===== src/rtl/blink_monitor.sv =====
// Receive-side checker for the health blink line: measures the interval between
// toggles and reports lock (healthy), stuck line or out-of-window toggle rate.
module blink_monitor #(
  parameter int MIN_HALF   = 3,
  parameter int MAX_HALF   = 5,
  parameter int LOCK_COUNT = 3,
  parameter int CNT_W      = 16
) (
  input  logic             clk,
  input  logic             rst,
  input  logic             blink_in,
  output logic             healthy,
  output logic             stuck_fault,
  output logic             rate_fault,
  output logic [CNT_W-1:0] half_period,
  output logic             half_valid
);

  localparam int G_W = $clog2(LOCK_COUNT + 1);
  localparam logic [CNT_W-1:0] MIN_C  = CNT_W'(MIN_HALF);
  localparam logic [CNT_W-1:0] MAX_C  = CNT_W'(MAX_HALF);
  localparam logic [G_W-1:0]   LOCK_C = G_W'(LOCK_COUNT);

  typedef enum logic [1:0] {SEARCH, TRACK, HEALTHY, FAULT} state_e;

  state_e           state_q, state_d;
  logic             s1_q, s2_q, s3_q;
  logic [CNT_W-1:0] cnt_q, cnt_d;
  logic [G_W-1:0]   g_q, g_d;
  logic             seen_q, seen_d;
  logic             stuck_q, stuck_d;
  logic             rate_q, rate_d;
  logic             healthy_q, healthy_d;
  logic [CNT_W-1:0] hp_q, hp_d;
  logic             hv_q, hv_d;

  logic edge_ev, legal, timeout;

  assign edge_ev = s2_q ^ s3_q;
  assign legal   = (cnt_q >= MIN_C) && (cnt_q <= MAX_C);
  // An edge on the timeout cycle is judged as a (too long) interval, not as stuck.
  assign timeout = !edge_ev && (cnt_q > MAX_C);

  always_comb begin
    state_d = state_q;
    g_d     = g_q;
    seen_d  = seen_q;
    stuck_d = stuck_q;
    rate_d  = rate_q;
    hp_d    = hp_q;
    hv_d    = 1'b0;
    cnt_d   = edge_ev ? CNT_W'(1) : ((&cnt_q) ? cnt_q : cnt_q + 1'b1);

    // The first edge after reset has no preceding edge, so nothing is reported.
    if (edge_ev) begin
      seen_d = 1'b1;
      if (seen_q) begin
        hv_d = 1'b1;
        hp_d = cnt_q;
      end
    end

    case (state_q)
      SEARCH: begin
        if (edge_ev) begin
          state_d = TRACK;
          g_d     = '0;
        end else if (timeout) begin
          state_d = FAULT;
          stuck_d = 1'b1;
        end
      end
      TRACK: begin
        if (edge_ev) begin
          if (legal) begin
            g_d = g_q + 1'b1;
            if (g_q + 1'b1 == LOCK_C) state_d = HEALTHY;
          end else begin
            state_d = FAULT;
            rate_d  = 1'b1;
          end
        end else if (timeout) begin
          state_d = FAULT;
          stuck_d = 1'b1;
        end
      end
      HEALTHY: begin
        if (edge_ev && !legal) begin
          state_d = FAULT;
          rate_d  = 1'b1;
        end else if (timeout) begin
          state_d = FAULT;
          stuck_d = 1'b1;
        end
      end
      FAULT: begin
        if (edge_ev) begin
          if (legal) begin
            g_d     = G_W'(1);
            state_d = (LOCK_COUNT == 1) ? HEALTHY : TRACK;
          end else begin
            rate_d = 1'b1;
          end
        end else if (timeout) begin
          stuck_d = 1'b1;
        end
      end
      default: state_d = SEARCH;
    endcase

    if (state_d == HEALTHY && state_q != HEALTHY) begin
      stuck_d = 1'b0;
      rate_d  = 1'b0;
    end
    healthy_d = (state_d == HEALTHY);
  end

  always_ff @(posedge clk) begin
    if (rst) begin
      s1_q      <= 1'b0;
      s2_q      <= 1'b0;
      s3_q      <= 1'b0;
      state_q   <= SEARCH;
      cnt_q     <= '0;
      g_q       <= '0;
      seen_q    <= 1'b0;
      stuck_q   <= 1'b0;
      rate_q    <= 1'b0;
      healthy_q <= 1'b0;
      hp_q      <= '0;
      hv_q      <= 1'b0;
    end else begin
      s1_q      <= blink_in;
      s2_q      <= s1_q;
      s3_q      <= s2_q;
      state_q   <= state_d;
      cnt_q     <= cnt_d;
      g_q       <= g_d;
      seen_q    <= seen_d;
      stuck_q   <= stuck_d;
      rate_q    <= rate_d;
      healthy_q <= healthy_d;
      hp_q      <= hp_d;
      hv_q      <= hv_d;
    end
  end

  assign healthy     = healthy_q;
  assign stuck_fault = stuck_q;
  assign rate_fault  = rate_q;
  assign half_period = hp_q;
  assign half_valid  = hv_q;

endmodule


===== config.mk =====
export PLATFORM = ihp-sg13g2
export DESIGN_NAME = blink_monitor
export DESIGN_NICKNAME = d
export VERILOG_FILES = /design/src/rtl/blink_monitor.sv
export SDC_FILE = /design/constraint.sdc
export NUM_CORES = 1
export LEC_CHECK = 0
export ABC_CLOCK_PERIOD_IN_PS = 2000
export BUFFER_PORTS_ARGS = -buffer_cell sg13g2_buf_2
export CORE_UTILIZATION = 50
export CTS_CLUSTER_DIAMETER = 120
export CTS_CLUSTER_SIZE = 7
export DETAILED_ROUTE_END_ITERATION = 10
export GPL_ROUTABILITY_DRIVEN = 0
export PLACE_DENSITY = 0.7
export SKIP_LAST_GASP = 1
export SLEW_MARGIN = 15
export SYNTH_ARGS = -nofsm -noshare
export SYNTH_HDL_FRONTEND = slang
export SYNTH_SLANG_ARGS = --single-unit

===== constraint.sdc =====
create_clock -name clk -period 2 [get_ports clk]
set_clock_uncertainty 0.1 [all_clocks]
set_input_delay 0.4 -clock clk [delete_from_list [all_inputs] [get_ports clk]]
set_output_delay 0.4 -clock clk [all_outputs]
set_load 0.01 [all_outputs]

# After elaboration in Yosys (flattened, before gate mapping)

Index checks and enable logic that the tools add are counted.

Flip-flop bits (word level): 44
Logic and storage cells: 82
Output and inout port bits: 20

$add $sub $neg: 2
Equal/unequal tests: 17
Bitwise logic cells: 2
Reductions and logical operators: 19
Order comparisons: 3
Mux-type cells: 26

Operators with widths:

| cell                                                                              | number |
|---|---|
| 2-bit two-way mux                                                                 | 13 |
| 2-bit inequality test, second input constant                                      | 11 |
| 16-bit by 1-bit adder with 16-bit output, second input constant                   | 1 |
| 16-bit by 2-bit >= comparator with 1-bit output, second input constant            | 1 |
| 16-bit by 3-bit greater-than comparator with 1-bit output, second input constant  | 1 |
| 16-bit by 3-bit less-or-equal comparator with 1-bit output, second input constant | 1 |
| 16-bit AND reduction                                                              | 1 |
| 1-bit two-way mux                                                                 | 9 |
| 2-bit == test, second input constant                                              | 4 |
| 2-bit case mux with 4 select lines                                                | 1 |
| 2-bit OR reduction                                                                | 4 |
| 2-bit case mux with 3 select lines                                                | 1 |
| 6-bit AND reduction                                                               | 1 |
| 1-bit logical AND                                                                 | 4 |
| 1-bit case mux with 2 select lines                                                | 2 |
| 2-bit AND reduction                                                               | 2 |
| 4-bit AND reduction                                                               | 1 |
| 3-bit nonzero test                                                                | 1 |
| 3-bit OR reduction                                                                | 1 |
| 2-bit by 1-bit adder with 2-bit output, second input constant                     | 1 |
| 2-bit by 1-bit == test with 1-bit output, second input constant                   | 1 |
| 1-bit zero test                                                                   | 2 |
| 2-bit zero test                                                                   | 1 |
| 2-bit by 1-bit inequality test with 1-bit output, second input constant           | 1 |
| 3 further kinds                                                                   | 3 |

# Longest topological paths before layout

Gate-level depths: netlist (run 1).

Depth in word-level cells: 9
Mapped depth: 7
Gate-level depth less buffers: 5

# Worst setup path after synthesis (run 1)

Ideal clock, no wire load.

Path kind: register to register
From: reg cnt_q[1]
To: reg cnt_q[14]
Stages on the path, launching flop included: 7
Library setup time: 117 ps
Setup slack: 741 ps
Arrival: 1,041 ps
Clock period less this slack: 1,259 ps
Data required time: 1,783 ps
Buffers on the path: 1
Path through: dfrbpq_1 -> and3_1 -> buf_8 -> and4_2 -> and4_1 -> mux2_1 -> and2_1

Longest elaborated chain between the ends: 1

Ends and longest elaborated chain:

| element                                                                          | line | source |
|---|---|---|
| from (decl)                                                                      | 28   | `logic [CNT_W-1:0] cnt_q, cnt_d;` |
| from (signal assigned)                                                           | 137  | `cnt_q <= cnt_d;` |
| 16-bit by 1-bit adder with 16-bit output or 16-bit AND reduction (tied branches) | 52   | `cnt_d = edge_ev ? CNT_W'(1) : ((&cnt_q) ? cnt_q : cnt_q + 1'b1);` |

Several ways; a longest one is shown, not always the timed one.
A chain may end at the register's enable or synchronous reset.

# Worst setup path after layout (run 1)

From: reg cnt_q[1]
To: reg cnt_q[1]

The elaborated chain is that of the path after synthesis.

==> results_dict.tcl, run 1 <==
set metrics [dict create \
    power.density_nw_per_um2 364 \
    fin_crit_ns 1.43 \
    drive_gt1_share_pct 11.8 \
    drc 0 \
    vias_per_cell 5.30 \
    seq_area_frac_synth_pct 56.1 \
    dp_hpwl_mm 4.58 \
    setup_tns_ns 0 \
    die_x_um 123 \
    hold_buffers 0 \
    path_max_fanout 7 \
    num_vias 1612 \
    synth_simple_gate_area_share_pct 22.9 \
    first_iter_violations 119 \
    cts_resized 0 \
    clock-sinks 44 \
    pre_cts_ws_ns 0.601 \
    ys_ff_latch 44 \
    avgSynthCellArea_um2 17.1 \
    grt_max_degree 9 \
    fp.coreArea_um2 7260 \
    start_util_pct 52.8 \
    maxCapViolCount 0 \
    pwr-share-clk_pct 22.5 \
    synth_top_cell_area_share_pct 56.1 \
    wl_per_cell_um 20.3 \
    synth-compound-area-share_pct 11.7 \
    p_comb_share_pct 3.3 \
    setup_viol 0 \
    netlist_area_um2 3840 \
    critPathArrivalTime_ns 1.44 \
    p_int_mw 1.39 \
    clock_latency_ns 0.23 \
    leakagePower_nw 188 \
    finalHoldViolCount 0 \
    min_path_cells 1 \
    hp-class "register to register" \
    diodes 0 \
    holdWs_ns 0.164 \
    final_cells 304 \
    wl_metal2_mm 3.38 \
    grt_overflow_total 0 \
    cts.clk_slew.worst_paths_ns 0.05 \
    timing.setup.critical_path_class "register to register" \
    fmax_ghz 0.697 \
    rsz0062_at_grt "false" \
    area_delta_synth_final_pct 16.8 \
    numCtsBuffers 9 \
    maxSlewViolCount 0 \
    ctsHtreeMaxLevel 3 \
    wirelength_mm 6.17 \
    final_util_pct 61.7 \
    setup_slack_ns 0.566 \
    netlist_instances 225 \
    worst-slew-pin-transition_ns 0.328 \
    ir_drop_mv 2.25 \
    antenna_found_initial 0 \
    route.metal4.wl_um 75 \
    antenna_left 0 \
    yosysWarnings 1 \
    synthMuxAreaShare_pct 0.945 \
    dieArea_um2 15000 \
    p_sw_mw 0.244 \
    endpoint_kind "register" \
    fin_area_um2 4490 \
    drv_fanout 0 \
    power_mw 1.63 \
    fillers 394 \
    cts_tree "built" \
    synth.area.top_cells "dfrbpq_1 56%, nand2_1 8.3%, a21oi_1 7.8%" \
    pin_count 23 \
    reg2reg_setup_slack_ns 0.57 \
    fin_nets 305 \
    grt_pass1_vias 1650 \
    cts-root-buf "buf_4" \
    post-route-period-util_pct 71.7 \
    tap_cells 0 \
    status "complete, no violations" \
    yosysTopAreaCell "dfrbpq_1" \
    io_buffer_count 22 \
    die-height_um 123 \
    required_ns 2.01 \
    pwr-share-seq_pct 74.2 \
    synth_comb_area_leader "simple AND/OR/NAND/NOR gates" \
    synth-xor-area-share_pct 4.54 \
    crit_path_start_kind "register" \
    reg2regPathDepth 6 \
    dp.cells 291 \
    relSlewSlack_pct 86.9 \
    grtUsageTotal_pct 5.95 \
    yosysUniqueCellTypes 32 \
    cts_setup_buffers 0 \
    clock_path_buffers 2 \
    dr_wl_metal3_mm 2.71 \
    synth_commonest_cells "44 x dfrbpq_1, 44 x nand2_1, 33 x a21oi_1" \
    drtPass1Iterations 4 \
    synth_ff_type "dfrbpq_1" \
    p_sw_share_pct 14.9 \
    grt_pass1_wl_mm 10.1 \
    place_area_um2 4330 \
    fp-row-count 22 \
]
## sequential cells by signal, indices dropped and copies added, names as in the netlist
register,count
seen_q,1
g_q,2
s2_q,1
state_q,2
s3_q,1
cnt_q,16
s1_q,1
half_period,16
stuck_fault,1
rate_fault,1
healthy,1
half_valid,1
## path summary, 6_finish.rpt
path	startpoint	endpoint
setup / recovery	cnt_q[1]	cnt_q[1]
hold / removal	s1_q	s2_q
setup reg to reg	cnt_q[1]	cnt_q[1]
hold reg to reg	s1_q	s2_q
## power groups by stage
stage / Sequential [mW] / Clock, mW / Combinational, mW
after floorplan: 1.23 / 0 / 0.0389
after global placement: 1.23 / 0 / 0.0523
after detailed placement: 1.23 / 0 / 0.0521
after CTS: 1.21 / 0.382 / 0.0524
after global routing: 1.21 / 0.412 / 0.0608
final: 1.21 / 0.368 / 0.0533
## worst max-delay path: stages, from the launching register on
cell and delay, ns:
dfrbpq_1 0.26, and3_1 0.23, and4_1 0.24, buf_1 0.17
a21oi_1 0.15, xnor2_1 0.12, nor2_1 0.05
## cell type report
type                       instances  area, µm²  area share, %
timing repair buffer              32        272           6.07
tie                               44        319           7.12
clock buffer                       9        131           2.91
clock inverter                     4       21.8          0.485
inverter                           9       49.0           1.09
sequential                        44       2160           48.1
multi-input combinational        162       1540           34.3
## cell families after synthesis
| group | after synthesis |
|---|---|
| muxes | 2 |
| and+or+nand+nor | 101 |
| other | 1 |
| buffers and inverters | 18 |
| xor gates and xnor gates | 12 |
| DFF | 44 |
| AOI/OAI and AO/OA | 47 |
## routing by layer
metal | global-route usage, % | part of all wire, % | vias to the layer above
Metal2 | 15.1 | 55 | 690
Metal4 | 0 | 1.2 | 0
Metal5 | 0 | 0 | -
Metal1 | - | - | 906
Metal3 | 9.39 | 44 | 16
## layout by cell type, fill, tap and decap left out, drive strengths merged
cell    count
nand4       3
nand2      45
nand2b      1
xor2        4
o21ai       8
buf        41
and3        4
nor2       20
a21oi      33
a221oi      2
or2         2
dfrbpq     44
a22oi       2
mux2        2
nand3       7
tiehi      44
nor3        4
and4        5
nor4        3
xnor2       8
inv        13
a21o        2
and2        4
nor2b       3
Note: power is estimated with default switching activity, not from simulation.
==> run 2: changes to the inputs <==
--- a/config.mk
+++ b/config.mk
@@ -5,14 +5,15 @@
 export SDC_FILE = /design/constraint.sdc
 export NUM_CORES = 1
 export LEC_CHECK = 0
-export ABC_CLOCK_PERIOD_IN_PS = 2000
+export ABC_AREA = 1
+export ABC_CLOCK_PERIOD_IN_PS = 1500
 export BUFFER_PORTS_ARGS = -buffer_cell sg13g2_buf_2
 export CORE_UTILIZATION = 50
 export CTS_CLUSTER_DIAMETER = 120
 export CTS_CLUSTER_SIZE = 7
 export DETAILED_ROUTE_END_ITERATION = 10
 export GPL_ROUTABILITY_DRIVEN = 0
-export PLACE_DENSITY = 0.7
+export PLACE_DENSITY = 0.69
 export SKIP_LAST_GASP = 1
 export SLEW_MARGIN = 15
 export SYNTH_ARGS = -nofsm -noshare
==> constraint.sdc (replaced) <==
create_clock -name clk -period 1.5 [get_ports clk]
set_clock_uncertainty 0.1 [all_clocks]
set_input_delay 0.3 -clock clk [delete_from_list [all_inputs] [get_ports clk]]
set_output_delay 0.3 -clock clk [all_outputs]
set_load 0.01 [all_outputs]
==> run 2 against run 1 <==
  * Wire length down 7.2%
  * Cell count up 14%
  * Register-to-register slack worse by 0.47 ns
  * Synthesized cell count up 14%
  * Power up 37%
  * Global-route usage down 0.41 points
  * Die area up 0.34%
  * Clock power up 32%
  * Critical path depth up 4
  * Fmax up 2.0%
  * Utilization up 1.8 points
  * Largest power group unchanged
==> results_dict.tcl, run 2 <==
set metrics [dict create \
    top_usage_layer "Metal2" \
    grt_pass1_wl_mm 9.60 \
    crit_path_start_kind "register" \
    power.density_nw_per_um2 484 \
    fin_crit_ns 1.41 \
    dieArea_um2 15100 \
    cts_tree "built" \
    die_x_um 123 \
    clock-sinks 44 \
    hp-class "input pin to register" \
    area_delta_synth_final_pct 19.7 \
    ctsHtreeMaxLevel 3 \
    pin_count 23 \
    drive_gt1_share_pct 12.9 \
    relSlewSlack_pct 92.7 \
    required_ns 1.51 \
    dp_hpwl_mm 4.47 \
    avgSynthCellArea_um2 15.1 \
    synth_top_cell_area_share_pct 55.9 \
    drc 0 \
    dp.cells 335 \
    critPathMaxStageDelay_ns 0.21 \
    synth.area.top_cells "dfrbpq_1 56%, a21oi_1 9.4%, nand2_1 8.5%" \
    critical_path.cell_chain "nand2_2, nor2_2, nand4_1, nor3_2, nand4_1, buf_2, buf_1, nand3_1, nand2_1, nor2_1" \
    gr-usage-metal3_pct 9.19 \
    path_max_fanout 6 \
    grt_pass1_vias 1761 \
    final_common_cell "inv_1" \
    synth_commonest_cells "45 x nand2_1, 44 x dfrbpq_1, 42 x inv_1" \
    place_area_um2 4450 \
    clock_path_buffers 2 \
    path_buf_inv 2 \
    ys_ff_latch 44 \
    cpMaxStageDelayCell "dfrbpq_2" \
    cp_common_cell "nand4_1" \
    clock_latency_ns 0.23 \
    tap_cells 0 \
    cts_setup_buffers 0 \
    first_iter_violations 76 \
    timing.setup.critical_path_class "register to register" \
    setup_slack_ns 0.0937 \
    fin_nets 349 \
    hold_buffers 0 \
    cts.clk_slew.worst_paths_ns 0.05 \
    antenna_left 0 \
    numCtsBuffers 9 \
    num_vias 1759 \
    leakagePower_nw 182 \
    wirelength_mm 5.73 \
    io_buffer_count 22 \
    finalHoldViolCount 0 \
    setup_viol 0 \
    holdWs_ns 0.124 \
    yosysWarnings 1 \
    yosysUniqueCellTypes 22 \
    synth.most_common_cell "nand2_1" \
    maxSlewViolCount 0 \
    grt_overflow_total 0 \
    netlist_area_um2 3860 \
    drv_fanout 0 \
    worst-slew-pin-transition_ns 0.182 \
    fp-row-count 22 \
    final_cell_mix "46 x inv_1, 45 x nand2_1, 44 x tiehi, 40 x a21oi_1, 40 x dfrbpq_1" \
    maxCapViolCount 0 \
    synth_ff_type "dfrbpq_1" \
    grt_use_metal2_pct 13.5 \
    netlist_instances 256 \
    critPathArrivalTime_ns 1.42 \
    seq_area_frac_synth_pct 55.9 \
    final_util_pct 63.6 \
    drtPass1Iterations 4 \
    fmax_ghz 0.711 \
    grt_max_degree 9 \
    start_util_pct 53.1 \
    post-route-period-util_pct 93.8 \
    setup_tns_ns 0 \
    fp.coreArea_um2 7260 \
    rsz0062_at_grt "false" \
    fin_area_um2 4620 \
    use_metal4_pct 0 \
    cts_resized 0 \
    final_cells 348 \
    die-height_um 123 \
    ir_drop_mv 4.72 \
    crit_family "simple AND/OR/NAND/NOR gates" \
    status "complete, no violations" \
    vias_per_cell 5.05 \
    endpoint_kind "register" \
    yosysTopAreaCell "dfrbpq_1" \
    power_mw 2.23 \
    pre_cts_ws_ns 0.0974 \
    antenna_found_initial 0 \
    wl_per_cell_um 16.5 \
    cts-root-buf "buf_4" \
    diodes 0 \
    grtUsageTotal_pct 5.54 \
]
==> run 2: worst reg2reg max path, delay by kind of cell (launching register included) <==
kind	cells	stage delay [ns]
buf+inv	2	0.25
simple gates	8	0.73
flops	1	0.21
==> run 2: path summary, 6_finish.rpt <==
kind / end / cells after the start / from / slack [ns]
max: cnt_q[8] / 10 / cnt_q[1] / 0.09
min reg2reg: s2_q / 1 / s1_q / 0.18
max reg2reg: cnt_q[8] / 10 / cnt_q[1] / 0.09
min: s1_q / 2 / blink_in / 0.12
==> run 2: cells by family (layout without fill, tap and decap cells) <==
family | Yosys count | count (layout) | synth area share [%]
xor gates and xnor gates | 2 | 2 | 0.753
other | 1 | 44 | 0.188
DFF | 44 | 44 | 55.9
AOI/OAI and AO/OA | 58 | 58 | 13.6
and+or+nand+nor | 101 | 101 | 21.5
buffers and inverters | 50 | 99 | 8.00
==> run 2: where the power goes <==
part           internal [mW]  switching [mW]
sequential              1.62          0.0118
clock                  0.228           0.258
combinational         0.0401          0.0742
==> run 2: area by class of cell <==
cell class	count	area [µm²]
fillers	394	2650
clock inverters	4	21.8
multi-input cells	161	1390
inverters	42	229
tie cells	44	319
clock buffers	9	131
repair buffers	44	361
flip-flops and latches	44	2160
==> run 2: layer usage <==
layer,vias up,wire length [µm],part of all wire [%]
Metal4,0,100,1.7
Metal2,751,2880,50
Metal1,988,-,-
Metal3,20,2740,48
Metal5,-,0,0
==> run 3: changes to the inputs <==
--- a/config.mk
+++ b/config.mk
@@ -13,9 +13,8 @@
 export CTS_CLUSTER_SIZE = 7
 export DETAILED_ROUTE_END_ITERATION = 10
 export GPL_ROUTABILITY_DRIVEN = 0
-export PLACE_DENSITY = 0.69
+export PLACE_DENSITY = 0.72
 export SKIP_LAST_GASP = 1
-export SLEW_MARGIN = 15
 export SYNTH_ARGS = -nofsm -noshare
 export SYNTH_HDL_FRONTEND = slang
 export SYNTH_SLANG_ARGS = --single-unit
==> run 3 against run 2 <==
  * Non-clock buffer count increased by 13
  * Die area unchanged
  * Global-route usage about the same
  * Power hardly changed
==> results_dict.tcl, run 3 (synthesized netlist as in run 2, its figures left out) <==
set metrics [dict create \
    die-height_um 123 \
    first_iter_violations 115 \
    wirelength_mm 6.03 \
    grt_max_degree 9 \
    rsz0062_at_grt "true" \
    rr_endpoint "cnt_q[0]" \
    die_x_um 123 \
    final_util_pct 64.9 \
    clock_path_buffers 2 \
    fp-row-count 22 \
    final_cells 361 \
    cp_common_cell "nand4_1" \
    hp-class "input pin to register" \
    tap_cells 0 \
    required_ns 1.51 \
    numCtsBuffers 9 \
    antenna_left 0 \
    status "complete, no violations" \
    clock_latency_ns 0.22 \
    maxSlewViolCount 0 \
    dieArea_um2 15100 \
    worst_hold_path.endpoint "s1_q" \
    grtUsageTotal_pct 5.50 \
    power.density_nw_per_um2 474 \
    cts-root-buf "buf_4" \
    critPathMaxStageDelay_ns 0.24 \
    setup_tns_ns 0 \
    fin_area_um2 4710 \
    grt_pass1_vias 1759 \
    holdWs_ns 0.131 \
    path_max_fanout 8 \
    grt_pass1_wl_mm 9.69 \
    post-route-period-util_pct 95.2 \
    clock-sinks 44 \
    place_area_um2 4460 \
    pin_count 23 \
    num_vias 1800 \
    reg2reg_setup_slack_ns 0.07 \
    drive_gt1_share_pct 13.0 \
    leakagePower_nw 174 \
    cpMaxStageDelayCell "dfrbpq_1" \
    cts_tree "built" \
    worstHoldStart "blink_in" \
    drv_fanout 0 \
    endpoint_kind "register" \
    ctsHtreeMaxLevel 3 \
    critical_path.cell_chain "nand2_1, inv_1, nand4_1, nor3_2, nand4_1, buf_2, buf_1, nand3_1, and2_1" \
    start_util_pct 53.1 \
    crit_path_start_kind "register" \
    antenna_found_initial 0 \
    dp.cells 336 \
    vias_per_cell 4.99 \
    r2r_start "cnt_q[4]" \
    wl_per_cell_um 16.7 \
    ir_drop_mv 5.22 \
    relSlewSlack_pct 91.9 \
    fp.coreArea_um2 7260 \
    final_cell_mix "46 x inv_1, 45 x nand2_1, 44 x tiehi, 40 x a21oi_1, 38 x dfrbpq_1" \
    finalHoldViolCount 0 \
    cts.clk_slew.worst_paths_ns 0.05 \
    maxCapViolCount 0 \
    setup_viol 0 \
    fin_nets 362 \
    fin_crit_ns 1.43 \
    drtPass1Iterations 4 \
    diodes 0 \
    area_delta_synth_final_pct 22.2 \
    grt_overflow_total 0 \
    fmax_ghz 0.701 \
    min_path_cells 2 \
    path_buf_inv 3 \
    critPathArrivalTime_ns 1.44 \
    final_common_cell "inv_1" \
    crit_family "simple AND/OR/NAND/NOR gates" \
    reg2regPathDepth 9 \
    worst-slew-pin-transition_ns 0.202 \
    drc 0 \
    dp_hpwl_mm 4.65 \
    timing.setup.critical_path_class "register to register" \
    io_buffer_count 22 \
]
-- run 3: cell count changes in the layout (fill, tap and decap cells not counted), sizes merged --
cell / previous run / this run
buf: 53 / 66
-- run 3: layout make-up --
class | count | area (µm²)
Inverter | 42 | 229
Timing Repair Buffer | 57 | 457
Fill cell | 392 | 2550
Sequential cell | 44 | 2170
Multi-Input combinational cell | 161 | 1390
Clock buffer | 9 | 131
Clock inverter | 4 | 21.8
Tie cell | 44 | 319
-- run 3: timing repair --
item	CTS	global route
hold buffers	0	0
resized for setup	0	9
endpoints found under the setup margin	0	16
setup buffers	0	12
-- run 3: how the worst max path moves through the flow --
stage                           to      from  cells past startpoint
after floorplan           cnt_q[1]  cnt_q[0]                      8
after global placement    cnt_q[7]  cnt_q[1]                      9
after detailed placement  cnt_q[7]  cnt_q[1]                      9
after CTS                 cnt_q[7]  cnt_q[1]                      9
after global routing      cnt_q[4]  cnt_q[5]                      9
final                     cnt_q[0]  cnt_q[4]                      9
-- run 3: report_power, final --
part / internal [mW] / total, mW / switching, mW
registers: 1.62 / 1.63 / 0.0105
logic: 0.0413 / 0.118 / 0.0770
clock network: 0.229 / 0.483 / 0.254
total: 1.89 / 2.23 / 0.342
-- run 3: per-layer routing --
metal | up-vias | GRT usage, % | wire length [µm] | part of all wire, %
Metal5 | - | 0 | 0 | 0
Metal4 | 0 | 0 | 147 | 2.4
Metal3 | 34 | 8.87 | 2660 | 44
Metal2 | 752 | 13.8 | 3220 | 53
Metal1 | 1014 | - | - | -
-- run 3: through the flow --
stage | power [mW] | setup WS (ns)
2_1_floorplan | 1.73 | 0.172
3_3_place_gp | 1.76 | 0.153
3_5_place_dp | 1.76 | 0.0936
4_1_cts | 2.24 | 0.0728
5_1_grt | 2.31 | -0.0405
6_report | 2.23 | 0.0725
